==> config.mk <==
export PLATFORM = asap7
export DESIGN_NAME = monishvr_fifo
export DESIGN_NICKNAME = d
export VERILOG_FILES = /design/src/rtl/monishvr_fifo.sv
export SDC_FILE = /design/constraint.sdc
export NUM_CORES = 1
export LEC_CHECK = 0
export BUFFER_PORTS_ARGS = -buffer_cell BUFx2_ASAP7_75t_R
export CAP_MARGIN = 40
export CORE_MARGIN = 1
export CORE_UTILIZATION = 50
export CORNER = BC
export DETAILED_ROUTE_END_ITERATION = 12
export PLACE_DENSITY = 0.78
export SYNTH_ARGS = -nofsm -noshare
export SYNTH_HDL_FRONTEND = slang
export SYNTH_SLANG_ARGS = --single-unit
==> constraint.sdc <==
# times in ps, capacitances in fF
create_clock -name clk -period 450 [get_ports clk]
set_clock_uncertainty 5 [all_clocks]
set_input_delay 22.5 -clock clk [delete_from_list [all_inputs] [get_ports clk]]
set_output_delay 22.5 -clock clk [all_outputs]
set_load 3 [all_outputs]
==> src/rtl/monishvr_fifo.sv <==
`default_nettype none
// ============================================================================
// Module      : monishvr_fifo
// Description : Tiny Tapeout tile top: 16x4 synchronous FIFO with registered
//               read data, full/empty, sticky overflow/underflow and fill count.
// Revision    : 1.0 - initial release
// ============================================================================
module monishvr_fifo #(
    parameter int DATA_W = 4,
    parameter int DEPTH  = 16,
    parameter int CNT_W  = 5
) (
    input  logic       clk,
    input  logic       rst,
    input  logic       ena,
    input  logic [7:0] ui_in,
    output logic [7:0] uo_out,
    input  logic [7:0] uio_in,
    output logic [7:0] uio_out,
    output logic [7:0] uio_oe
);

    localparam int               c_ADDR_W = $clog2(DEPTH);
    localparam logic [CNT_W-1:0] c_FULL   = CNT_W'(DEPTH);

    logic [DATA_W-1:0]   r_mem [DEPTH];
    logic [c_ADDR_W-1:0] r_wp;
    logic [c_ADDR_W-1:0] r_rp;
    logic [CNT_W-1:0]    r_cnt;
    logic [DATA_W-1:0]   r_dout;
    logic                r_overflow;
    logic                r_underflow;

    logic w_full;
    logic w_empty;
    logic w_wr_en;
    logic w_rd_en;
    logic w_ra;
    logic w_wa;
    logic w_unused;

    assign w_full  = (r_cnt == c_FULL);
    assign w_empty = (r_cnt == '0);
    assign w_wr_en = ena & ui_in[4];
    assign w_rd_en = ena & ui_in[5];

    // A read at full frees a slot, so a simultaneous write is still accepted.
    assign w_ra = w_rd_en & ~w_empty;
    assign w_wa = w_wr_en & (~w_full | w_ra);

    assign w_unused = ^{uio_in, ui_in[7:6]};

    always_ff @(posedge clk) begin
        if (w_wa && !rst) begin
            r_mem[r_wp] <= ui_in[DATA_W-1:0];
        end
    end

    always_ff @(posedge clk) begin
        if (rst) begin
            r_wp        <= '0;
            r_rp        <= '0;
            r_cnt       <= '0;
            r_dout      <= '0;
            r_overflow  <= 1'b0;
            r_underflow <= 1'b0;
        end else begin
            if (w_wa) begin
                r_wp <= r_wp + 1'b1;
            end
            if (w_ra) begin
                r_dout <= r_mem[r_rp];
                r_rp   <= r_rp + 1'b1;
            end
            if (w_wa && !w_ra) begin
                r_cnt <= r_cnt + 1'b1;
            end else if (w_ra && !w_wa) begin
                r_cnt <= r_cnt - 1'b1;
            end
            if (w_wr_en && !w_wa) begin
                r_overflow <= 1'b1;
            end
            if (w_rd_en && w_empty) begin
                r_underflow <= 1'b1;
            end
        end
    end

    assign uo_out  = {r_underflow, r_overflow, w_empty, w_full, r_dout};
    assign uio_out = {{(8 - CNT_W){1'b0}}, r_cnt};
    assign uio_oe  = 8'hFF;

endmodule
`default_nettype wire

Yosys cells after proc, flatten, opt, wreduce, memory -nomap -nowiden
Memory sizes are Yosys's and may differ from the RTL's. A register that Yosys moved wholly into a read port is not among the register bits.
Cells that the tools add are included.
{"block": "op_classes", "mux": 4, "n_addsub": 4, "reduce_logical": 10, "bitwise": 7, "eq_ne": 1}
{"cell": "2-to-1 mux 5 bit", "n": 2}
{"cell": "adder 4 x 1 -> 4 bit (second input constant)", "n": 2}
{"cell": "adder 5 x 1 -> 5 bit (second input constant)", "n": 1}
{"cell": "== test 5 bit (second input constant)", "n": 1}
{"cell": "logical AND 1 bit", "n": 5}
{"cell": "logical NOT 5 bit", "n": 1}
{"cell": "subtractor 5 x 1 -> 5 bit (second input constant)", "n": 1}
{"cell": "bitwise AND 1 bit", "n": 4}
{"cell": "logical NOT 1 bit", "n": 3}
{"cell": "2-to-1 mux 1 bit", "n": 2}
{"cell": "NOT 1 bit", "n": 2}
{"cell": "nonzero test 2 bit", "n": 1}
{"cell": "OR 1 bit", "n": 1}
{"block": "word_totals", "word_cells": 32, "inputBits": 19, "mem_bits_rw": 64, "memories": 1, "reg_bits": 15}
{"memory": "r_mem", "words": 16, "word_bits": 4, "rd": 1, "rd_ports_with_merged_regs": 1, "wr": 1, "line_no": "26", "rtl": "logic [DATA_W-1:0] r_mem [DEPTH];"}

Depth between registers and ports, before layout
Gate-level depths: netlist of the first run.
{"block": "depth", "ltp_word": 9, "depth_mapped": 10, "mapped_depth_nobuf": 7}

Worst setup path after synthesis of the first run
No wires, ideal clock.
{"block": "synth_path", "kind": "reg-to-reg", "startpoint": "register r_cnt[2]", "endpoint": "register r_cnt[3]", "t_required_ps": 429.9, "arrival_ps": 253.4, "path_buffers": 2, "path_slack_ps": 176.6, "stages_incl_launch_ff": 10, "cell_sequence": "DFFHQNx1 -> AND4x1 -> BUFx6f -> NAND2x1 -> BUFx2 -> AND3x1 -> FAx1 -> AND4x1 -> OA21x2 -> OA21x2"}
{"block": "synth_via", "elab_chain_len": 8, "elab_cells_between_ends": 16}
{"element": "from (decl)", "line_no": "29", "rtl": "logic [CNT_W-1:0] r_cnt;"}
{"element": "from (signal assigned)", "line_no": "76", "rtl": "r_cnt <= r_cnt + 1'b1;"}
{"element": "from (signal assigned)", "line_no": "78", "rtl": "r_cnt <= r_cnt - 1'b1;"}
{"element": "logical NOT 5 bit", "line_no": "43", "rtl": "assign w_empty = (r_cnt == '0);"}
{"element": "NOT 1 bit", "line_no": "48", "rtl": "assign w_ra = w_rd_en & ~w_empty;"}
{"element": "bitwise AND 1 bit", "line_no": "48"}
{"element": "OR 1 bit", "line_no": "49", "rtl": "assign w_wa = w_wr_en & (~w_full | w_ra);"}
{"element": "bitwise AND 1 bit", "line_no": "49"}
{"element": "logical NOT 1 bit", "line_no": "77", "rtl": "end else if (w_ra && !w_wa) begin"}
{"element": "logical AND 1 bit", "line_no": "77"}
{"element": "nonzero test 2 bit (no source line)"}
Parallel ways exist; a longest one is shown, timed or not. The select of a mux whose other input is x is not followed.
A chain may end at the register's enable or synchronous reset.

Final worst setup path of the first run
{"block": "layout_path", "startpoint": "register r_cnt[2]", "endpoint": "memory r_mem[11][2]"}
{"block": "layout_via", "elab_chain_len": 8, "elab_cells_between_ends": 10}
{"element": "logical NOT 5 bit", "line_no": "43"}
{"element": "NOT 1 bit", "line_no": "48"}
{"element": "bitwise AND 1 bit", "line_no": "48"}
{"element": "OR 1 bit (*)", "line_no": "49"}
{"element": "bitwise AND 1 bit (*)", "line_no": "49"}
{"element": "logical AND 1 bit (*)", "line_no": "54", "rtl": "if (w_wa && !rst) begin"}
{"element": "2-to-1 mux 1 bit (*)", "line_no": "54"}
{"element": "2-to-1 mux 1 bit (not written as such) (*)", "line_no": "55", "rtl": "r_mem[r_wp] <= ui_in[DATA_W-1:0];"}
{"element": "to (decl)", "line_no": "26"}
Mark *: on every way between the ends. The rest lies on a longest branch, timed or not.

==> run metrics, run 1 <==
outcome finished, final reports clean; Fill cells 637; register clock-pin slew on the reported worst setup and hold paths 18 ps; slowest cell on the critical path AOI211x1; # rows 41; Min Clock Period, post-route between 300 and 400 ps; class of the worst hold path in -> reg; adder-cell share of the synthesized area less than 1%; Worst EP arrival 349 ps; crit path kind reg -> reg; peak fanout along the critical path 22; most common cell after layout, fill and taps aside DFFHQNx1; global-route wire length before repair about 1.8 mm; diode count 0; Distinct cells, synth 31; Req. time, crit path 485 ps; initial core utilization 50.6%; Multi-input gate area ~31 sq um; Hold Crit Depth 3; fraction of layout cells with a size suffix above 1 24.3%; Worst Tran Pin Value 169 ps; maxcap violations 0; DR pass1 iterations 4; Port Buffers 21; r2r worst-path depth 5; total grt overflow 0; Final Cell Area around 64 sq um; clock buffer depth 2; FF+latch count, synth 83; M3 Routed Length about 540 um; Syn-to-layout area delta 3.16%; Syn Inst Count a little over 500; CTS root buf BUFx4; TNS Setup 0 ps; vias in the first global route approximately 3.9k; Static Leak around 42 nW; All-Layer GR Usage 7.97%; width of the chip 13.2 um; final worst-path cycle share roughly 70%; DIE HEIGHT between 10 and 15 um; Slew headroom a little under half; syn avg cell area 0.124 sq um; Setup Fix Bufs, Post-CTS 0; register area 24.2 sq um; routed length per placed instance approximately 1.9 um; crit-path cells AND4x1 -> AOI211x1 -> NAND2x1 -> OR4x1 -> AO21x1; endpoints failing hold 0; register area share after synthesis approximately 40%; CTS sink cnt a little over 80; Vias 4220; most frequent cells in the layout 82 x DFFHQNx1, 61 x AO21x1, 57 x NAND2x1, 52 x INVx1, 36 x OA211x2; M2 WL 422 um; Max stage delay on crit path 86 ps; drt total wl roughly 1.1 mm; Final setup viols 0; RSZ-0062 raised after global routing false; total CTS buffers 9; placed inst area roughly 62 sq um; P per Cell Area between 10000 and 15000 mW/mm^2; final net count between 500 and 600; CORE AREA between 100 and 150 sq um; VDD IR max 3.28 mV; post-synthesis compound-gate area fraction around 22%; Post-DP HPWL between 700 and 800 um; Crit path depth 5; pin count of the biggest net entering global routing 39; M4 WL approximately 110 um; io pins 43; post-CTS sizing 0; largest family of logic cells by synthesized area simple AND/OR/NAND/NOR gates; cell area after synthesis between 60 and 70 sq um; element type at the critical path start flop; simple-gate share of the synthesized area between 20% and 30%; Yosys warnings 1; XOR/XNOR Fraction of Synth Area under 10%; DRC errors left 0; post-route ant nets 0; Hold-fix buffers, CTS 3; GP Congestion 0.572; die area ~170 sq um; Crit path max-delay family simple AND/OR/NAND/NOR gates; CTS tree done; vias per inst between 7 and 8; H-Tree Depth 3; Fmax approximately 3200 MHz; critical path buffer and inverter count 0; initial drt markers ~120; worst-skew pair later-pin latency 48 ps; Crit. End Element flop; max-slew violations 0
[per-layer routing]
layer / part of all wire [%] / track usage, % / up-vias
M1: - / - / 1663
M2: 38 / 18.6 / 2262
M3: 49 / 15.6 / 258
M4: 9.8 / 2.00 / 37
M5: 2.9 / 2.71 / 0
M6: 0 / 0 / 0
M7: 0 / 0 / -
[synthesized netlist by cell type]
cell	count	area [sq um]
BUFx3	6	0.525
AND4x1	27	2.76
BUFx6f	5	0.729
OR2x2	5	0.437
NOR2x1	32	2.80
OR3x1	3	0.262
NOR3x1	1	0.160
NAND2x1	57	4.99
OA21x2	10	1.02
XOR2x2	1	0.160
AOI211x1	4	0.700
TIEHIx1	1	0.0437
OA31x2	1	0.219
OA33x2	8	1.17
INVx1	52	2.27
XNOR2x1	1	0.175
OA211x2	36	4.20
OAI21x1	10	1.17
AO21x1	61	5.34
AND2x2	9	0.787
AND5x2	1	0.292
BUFx2	45	3.28
AND3x2	2	0.204
TIELOx1	1	0.0437
OR4x1	4	0.408
OR5x1	1	0.117
XNOR2x2	6	0.962
NAND3x1	2	0.321
DFFHQNx1	83	24.2
AND3x1	27	2.36
FAx1	1	0.204
[report_power, final]
part	switching (W)	internal, W
combinational	0.0000982	0.000105
clock	0.0000925	0.0000804
sequential	0.0000311	0.000320
total	0.000222	0.000506
[registers in the layout (all words and copies together) (netlist names)]
signal and cells:
r_rp 4, r_overflow 1, r_mem 64, r_underflow 1, r_cnt 5, r_wp 4
r_dout 4
[final cells by class]
| type | instances | area share (%) |
|---|---|---|
| Clock buffer | 15 | 2.43 |
| Multi-Input combinational cell | 310 | 48.5 |
| Sequential cell | 83 | 37.7 |
| Clock inverter | 1 | 0.113 |
| Tap cell | 82 | 3.72 |
| Inverter | 52 | 3.54 |
| Tie cell | 11 | 0.749 |
| Timing Repair Buffer | 25 | 3.22 |
[through the flow]
step	hold WS [ps]	cells	total power, W	util [%]	worst slack, ps
2_1_floorplan	13.8	512	0.000548	-	177
3_3_place_gp	30.1	559	0.000560	50.4	143
3_5_place_dp	30.5	560	0.000564	50.7	139
4_1_cts	1.68	579	0.000728	52.2	142
5_1_grt	0.426	579	0.000747	52.2	127
6_report	2.87	579	0.000728	52.2	136
[final timing paths]
| kind | startpoint | end | slack, ps |
|---|---|---|---|
| setup / recovery | r_cnt[2] | r_mem[11][2] | 136 |
| hold / removal | ui_in[5] | r_underflow | 3 |
| setup reg to reg | r_cnt[2] | r_mem[11][2] | 136 |
| hold reg to reg | r_mem[1][3] | r_mem[1][3] | 31 |
[worst reg2reg max path: stages (launching register included)]
cell      delay [ps]
DFFHQNx1          62
AND4x1            51
AOI211x1          87
NAND2x1           55
OR4x1             29
AO21x1            17
[cell families after synthesis]
group                    after synthesis
AND/OR/NAND/NOR                      171
AO/OA/AOI/OAI                        130
buffers and inverters                108
flip-flops                            83
XOR/XNOR                               8
other                                  2
adder cells (fa/ha/maj)                1
(Power assumes the default switching activity.)
==> inputs of run 2 (changes only) <==
Settings changed: PLACE_DENSITY 0.78 to 0.8.
Clock period 450 ps to 270 ps, I/O delays scaled along.
==> run 2 against run 1 <==
Design area rose by 2.5%. Critical path depth rose by 2. Count of clock-buffer cells in the layout fell by 1. Sequential cell count did not move. Via count fell by 2.3%. Cell count rose by 2.2%. Wire length fell by 2.0%. Worst hold slack got worse by 0.41 ps. Total power rose by 79%. Utilization rose by 1.3 points. Register-to-register slack got worse by 96 ps. Maximum frequency rose by 37%. Critical path type unchanged. Critical endpoint is now r_cnt[3]. Largest cell class unchanged.
==> run metrics, run 2 (synthesis results as in run 1) <==
outcome finished, final reports clean; FF-to-FF Start r_cnt[3]; M4 WL 96 um; Req. time, crit path about 310 ps; Fill cells 624; r2r worst-path depth 7; post-route ant nets 0; crit path kind reg -> reg; routed length per placed instance 1.83 um; pin count of the biggest net entering global routing between 40 and 50; All-Layer GR Usage 7.74%; worst-skew pair later-pin latency roughly 48 ps; M2 WL between 400 and 500 um; DR pass1 iterations 3; Min Clock Period, post-route between 200 and 250 ps; initial drt markers 101; DRC errors left 0; dpl ws between 30 and 40 ps; endpoints failing hold 0; Vias between 4k and 5k; final worst slack slightly above 40 ps; # rows 41; Most flops, register r_mem; total CTS buffers 9; TNS Setup 0 ps; vias per inst roughly 7; Setup Fix Bufs, Post-CTS 0; Fmax 4360 MHz; Hold-fix buffers, CTS 9; maxcap violations 0; P per Cell Area ~20000 mW/mm^2; diode count 0; Post-DP HPWL 754 um; class of the worst hold path in -> reg; clock buffer depth 2; CTS root buf BUFx4; drt total wl approximately 1.1 mm; DIE HEIGHT between 10 and 15 um; total grt overflow 0; RSZ-0062 raised after global routing false; max FFs per register 64; final net count 526; CTS sink cnt 83; Hold Crit Depth 4; CORE AREA 123 sq um; peak fanout along the critical path 7; Worst R2R Setup Slack slightly above 40 ps; Static Leak 43.0 nW; H-Tree Depth 3; Final setup viols 0; Final Cell Area between 60 and 70 sq um; io pins 43; width of the chip 13.2 um; M3 Routed Length approximately 540 um; highest metal used M5; final worst-path cycle share 85.0%; global-route wire length before repair approximately 1.8 mm; Worst EP arrival ~270 ps; post-CTS sizing 0; max-slew violations 0; Slew headroom between 70% and 80%; HP Start ena; vias in the first global route about 3.8k; VDD IR max about 7.0 mV; most common cell after layout, fill and taps aside DFFHQNx1; element type at the critical path start flop; Syn-to-layout area delta 5.69%; register clock-pin slew on the reported worst setup and hold paths 18 ps; worst r2r dst r_cnt[3]; die area about 170 sq um; CTS tree done; GP Congestion 0.536; Top Registers r_mem: 64 flops, r_cnt: 5 flops; Port Buffers 21; most frequent cells in the layout 81 x DFFHQNx1, 61 x AO21x1, 57 x NAND2x1, 52 x INVx1, 36 x OA211x2; fraction of layout cells with a size suffix above 1 26.5%; placed inst area around 63 sq um; Hold Path End r_cnt[4]; Critical Path Start r_cnt[3]; Hold Slack approximately 2.5 ps; Worst Tran Pin Value just over 90 ps; Crit. End Element flop; total power 0.00130 W; initial core utilization 50.6%
==> run 2: cell type report <==
type                            count  area [sq um]  share of cell area (%)
Timing Repair Buffer               39          3.03                    4.61
Tap cell                           82          2.39                    3.63
Inverter                           52          2.27                    3.45
Sequential cell                    83          24.2                    36.8
Multi-Input combinational cell    310          31.2                    47.4
Tie cell                           11         0.481                   0.731
Clock buffer                       14          2.13                    3.23
Clock inverter                      1         0.102                   0.155
==> run 2: critical path: stages (launching register included) <==
cell	delay (ps)
DFFHQNx1	57
AND5x2	37
OR2x2	18
AND3x1	16
FAx1	24
AND4x1	32
OA21x2	18
OA21x2	15
==> run 2: stage by stage <==
step,instances,utilization (%)
final,592,53.5
after global routing,592,53.5
after CTS,592,53.5
after detailed placement,568,51.1
after global placement,568,51.1
after floorplan,512,-
==> run 2: how the worst max path moves through the flow <==
stage | endpoint | slack (ps) | cells past startpoint
after floorplan | r_cnt[3] | 2 | 9
after global placement | r_cnt[3] | 41 | 7
after detailed placement | r_cnt[3] | 39 | 7
after CTS | r_cnt[3] | 43 | 7
after global routing | r_cnt[3] | 36 | 7
final | r_cnt[3] | 40 | 7
==> run 2: layer usage <==
metal	vias to the layer above	track usage (%)
M1	1691	-
M2	2192	17.8
M3	202	15.4
M4	36	1.86
M5	0	2.68
M6	0	0
M7	-	0
==> run 2: where the power goes <==
part	internal (W)	switching (W)	total [W]
Combinational	0.000184	0.000172	0.000356
Clock	0.000211	0.000159	0.000370
Sequential	0.000534	0.0000437	0.000578
==> inputs of run 3 (changes only) <==
Settings changed: RECOVER_POWER set to 100.
==> run 3 against run 2 <==
Utilization fell by 0.22 points. Global-route usage is the same. Count of clock-buffer cells in the layout did not move. Via count increased by 1.2%. Combinational power decreased by 1%. Clock power barely moved. Design area decreased by 0.42%. Sequential power about the same. Maximum frequency down 4.6%. Worst setup slack got worse by 11 ps. Non-clock buffer count unchanged. Largest cell class unchanged.
==> run metrics, run 3 (synthesis results as in run 1) <==
outcome finished, final reports clean; max FFs per register 64; RSZ-0062 raised after global routing false; final net count 526; DIE HEIGHT between 10 and 15 um; Final Cell Area between 60 and 70 sq um; vias in the first global route around 3.8k; register clock-pin slew on the reported worst setup and hold paths between 15 and 20 ps; Fmax 4150 MHz; post-route ant nets 0; crit-path cells AND4x1 -> AOI211x1 -> BUFx2 -> NAND2x1 -> OR4x1 -> AO21x1; placed inst area 63.0 sq um; Vias ~4.2k; routed length per placed instance ~1.8 um; Static Leak about 43 nW; All-Layer GR Usage about 7.7%; max-slew violations 0; total CTS buffers 9; endpoints failing hold 0; diode count 0; Most flops, register r_mem; VDD IR max a little over 6 mV; Crit path max-delay family simple AND/OR/NAND/NOR gates; width of the chip about 13 um; GRT M3 Usage ~15%; initial drt markers 86; worst-skew pair later-pin latency approximately 48 ps; Slew headroom roughly three quarters; most frequent cells in the layout 82 x DFFHQNx1, 61 x AO21x1, 57 x NAND2x1, 52 x INVx1, 36 x OA211x2; P per Cell Area roughly 20000 mW/mm^2; CTS root buf BUFx4; Post-DP HPWL approximately 750 um; Min Clock Period, post-route roughly 240 ps; H-Tree Depth 3; Worst EP arrival 275 ps; peak fanout along the critical path 22; Top Registers r_mem: 64 flops, r_cnt: 5 flops; DRC errors left 0; class of the worst hold path in -> reg; Port Buffers 21; Final setup viols 0; Non-Filler Instances ~590; final worst-path cycle share approximately 89%; grt peak-use layer M2; total grt overflow 0; slowest cell on the critical path DFFHQNx1; Syn-to-layout area delta 5.24%; # rows 41; pin count of the biggest net entering global routing 46; global-route wire length before repair 1.77 mm; Req. time, crit path ~300 ps; drt total wl 1.09 mm; die area between 150 and 200 sq um; initial core utilization 50.6%; Setup Fix Bufs, Post-CTS 0; io pins 43; Max stage delay on crit path between 60 and 70 ps; CTS sink cnt 83; crit path kind reg -> reg; Worst Tran Pin Value 86.0 ps; maxcap violations 0; Hold-fix buffers, CTS 9; most common cell after layout, fill and taps aside DFFHQNx1; global-route M2 utilization around 18%; CORE AREA 123 sq um; critical path buffer and inverter count 1; grt M4 use 1.86%; clock buffer depth 2; post-CTS sizing 0; DR pass1 iterations 4; fraction of layout cells with a size suffix above 1 25.7%; element type at the critical path start flop; vias per inst a little over 7; CTS tree done; Crit. End Element flop; TNS Setup 0 ps; GP Congestion 0.536; Cells after DPL around 570
## run 3: cell count changes in the layout (fill, tap and decap cells not counted)
cell | previous run | this run
AND3x1 | 27 | 29
AND3x2 | 2 | 0
AND5x1 | 0 | 1
AND5x2 | 1 | 0
BUFx2 | 31 | 35
BUFx3 | 8 | 4
DFFHQNx1 | 81 | 82
DFFHQNx2 | 2 | 1
## run 3: per-stage QoR
step | power (W) | setup WS (ps) | utilization, % | hold WS (ps)
after floorplan | 0.000913 | 2.47 | - | 4.81
final | 0.00130 | 29.3 | 53.2 | 2.41
after global placement | 0.000945 | 40.6 | 51.1 | 27.3
after detailed placement | 0.000947 | 38.7 | 51.1 | 27.1
after CTS | 0.00131 | 43.0 | 53.5 | 0.469
after global routing | 0.00133 | 23.6 | 53.2 | 1.32
## run 3: report_power, final
group / internal (W) / total [W] / switching, W
clock network: 0.000211 / 0.000370 / 0.000159
logic: 0.000179 / 0.000351 / 0.000171
registers: 0.000533 / 0.000576 / 0.0000422
total: 0.000924 / 0.00130 / 0.000373
## run 3: tightest hold or removal path, stage by stage
cell	delay, ps
BUFx2	10
BUFx2	17
OA211x2	19
AOI211x1	7
## run 3: area by class of cell
cell class	count	area (sq um)
Tap cell	82	2.39
Sequential cell	83	24.2
Fill cell	628	57.6
Timing Repair Buffer	39	2.97
Inverter	52	2.27
Clock buffer	14	2.13
Clock inverter	1	0.102
Multi-Input combinational cell	310	31.0
Tie cell	11	0.481
## run 3: path summary, 6_finish.rpt
check	start	end	slack [ps]	cells after the start
worst max-delay path	r_cnt[2]	r_mem[11][0]	29	6
worst min-delay path	ena	r_cnt[4]	2	4
worst max register to register	r_cnt[2]	r_mem[11][0]	29	6
worst min register to register	r_mem[9][2]	r_mem[9][2]	31	1
## run 3: metal layers
layer	wire, um	part of all wire [%]	up-vias
M4	97	8.9	40
M5	32	2.9	0
M7	0	0	-
M3	539	50	226
M2	418	38	2212
M1	-	-	1691
M6	0	0	0
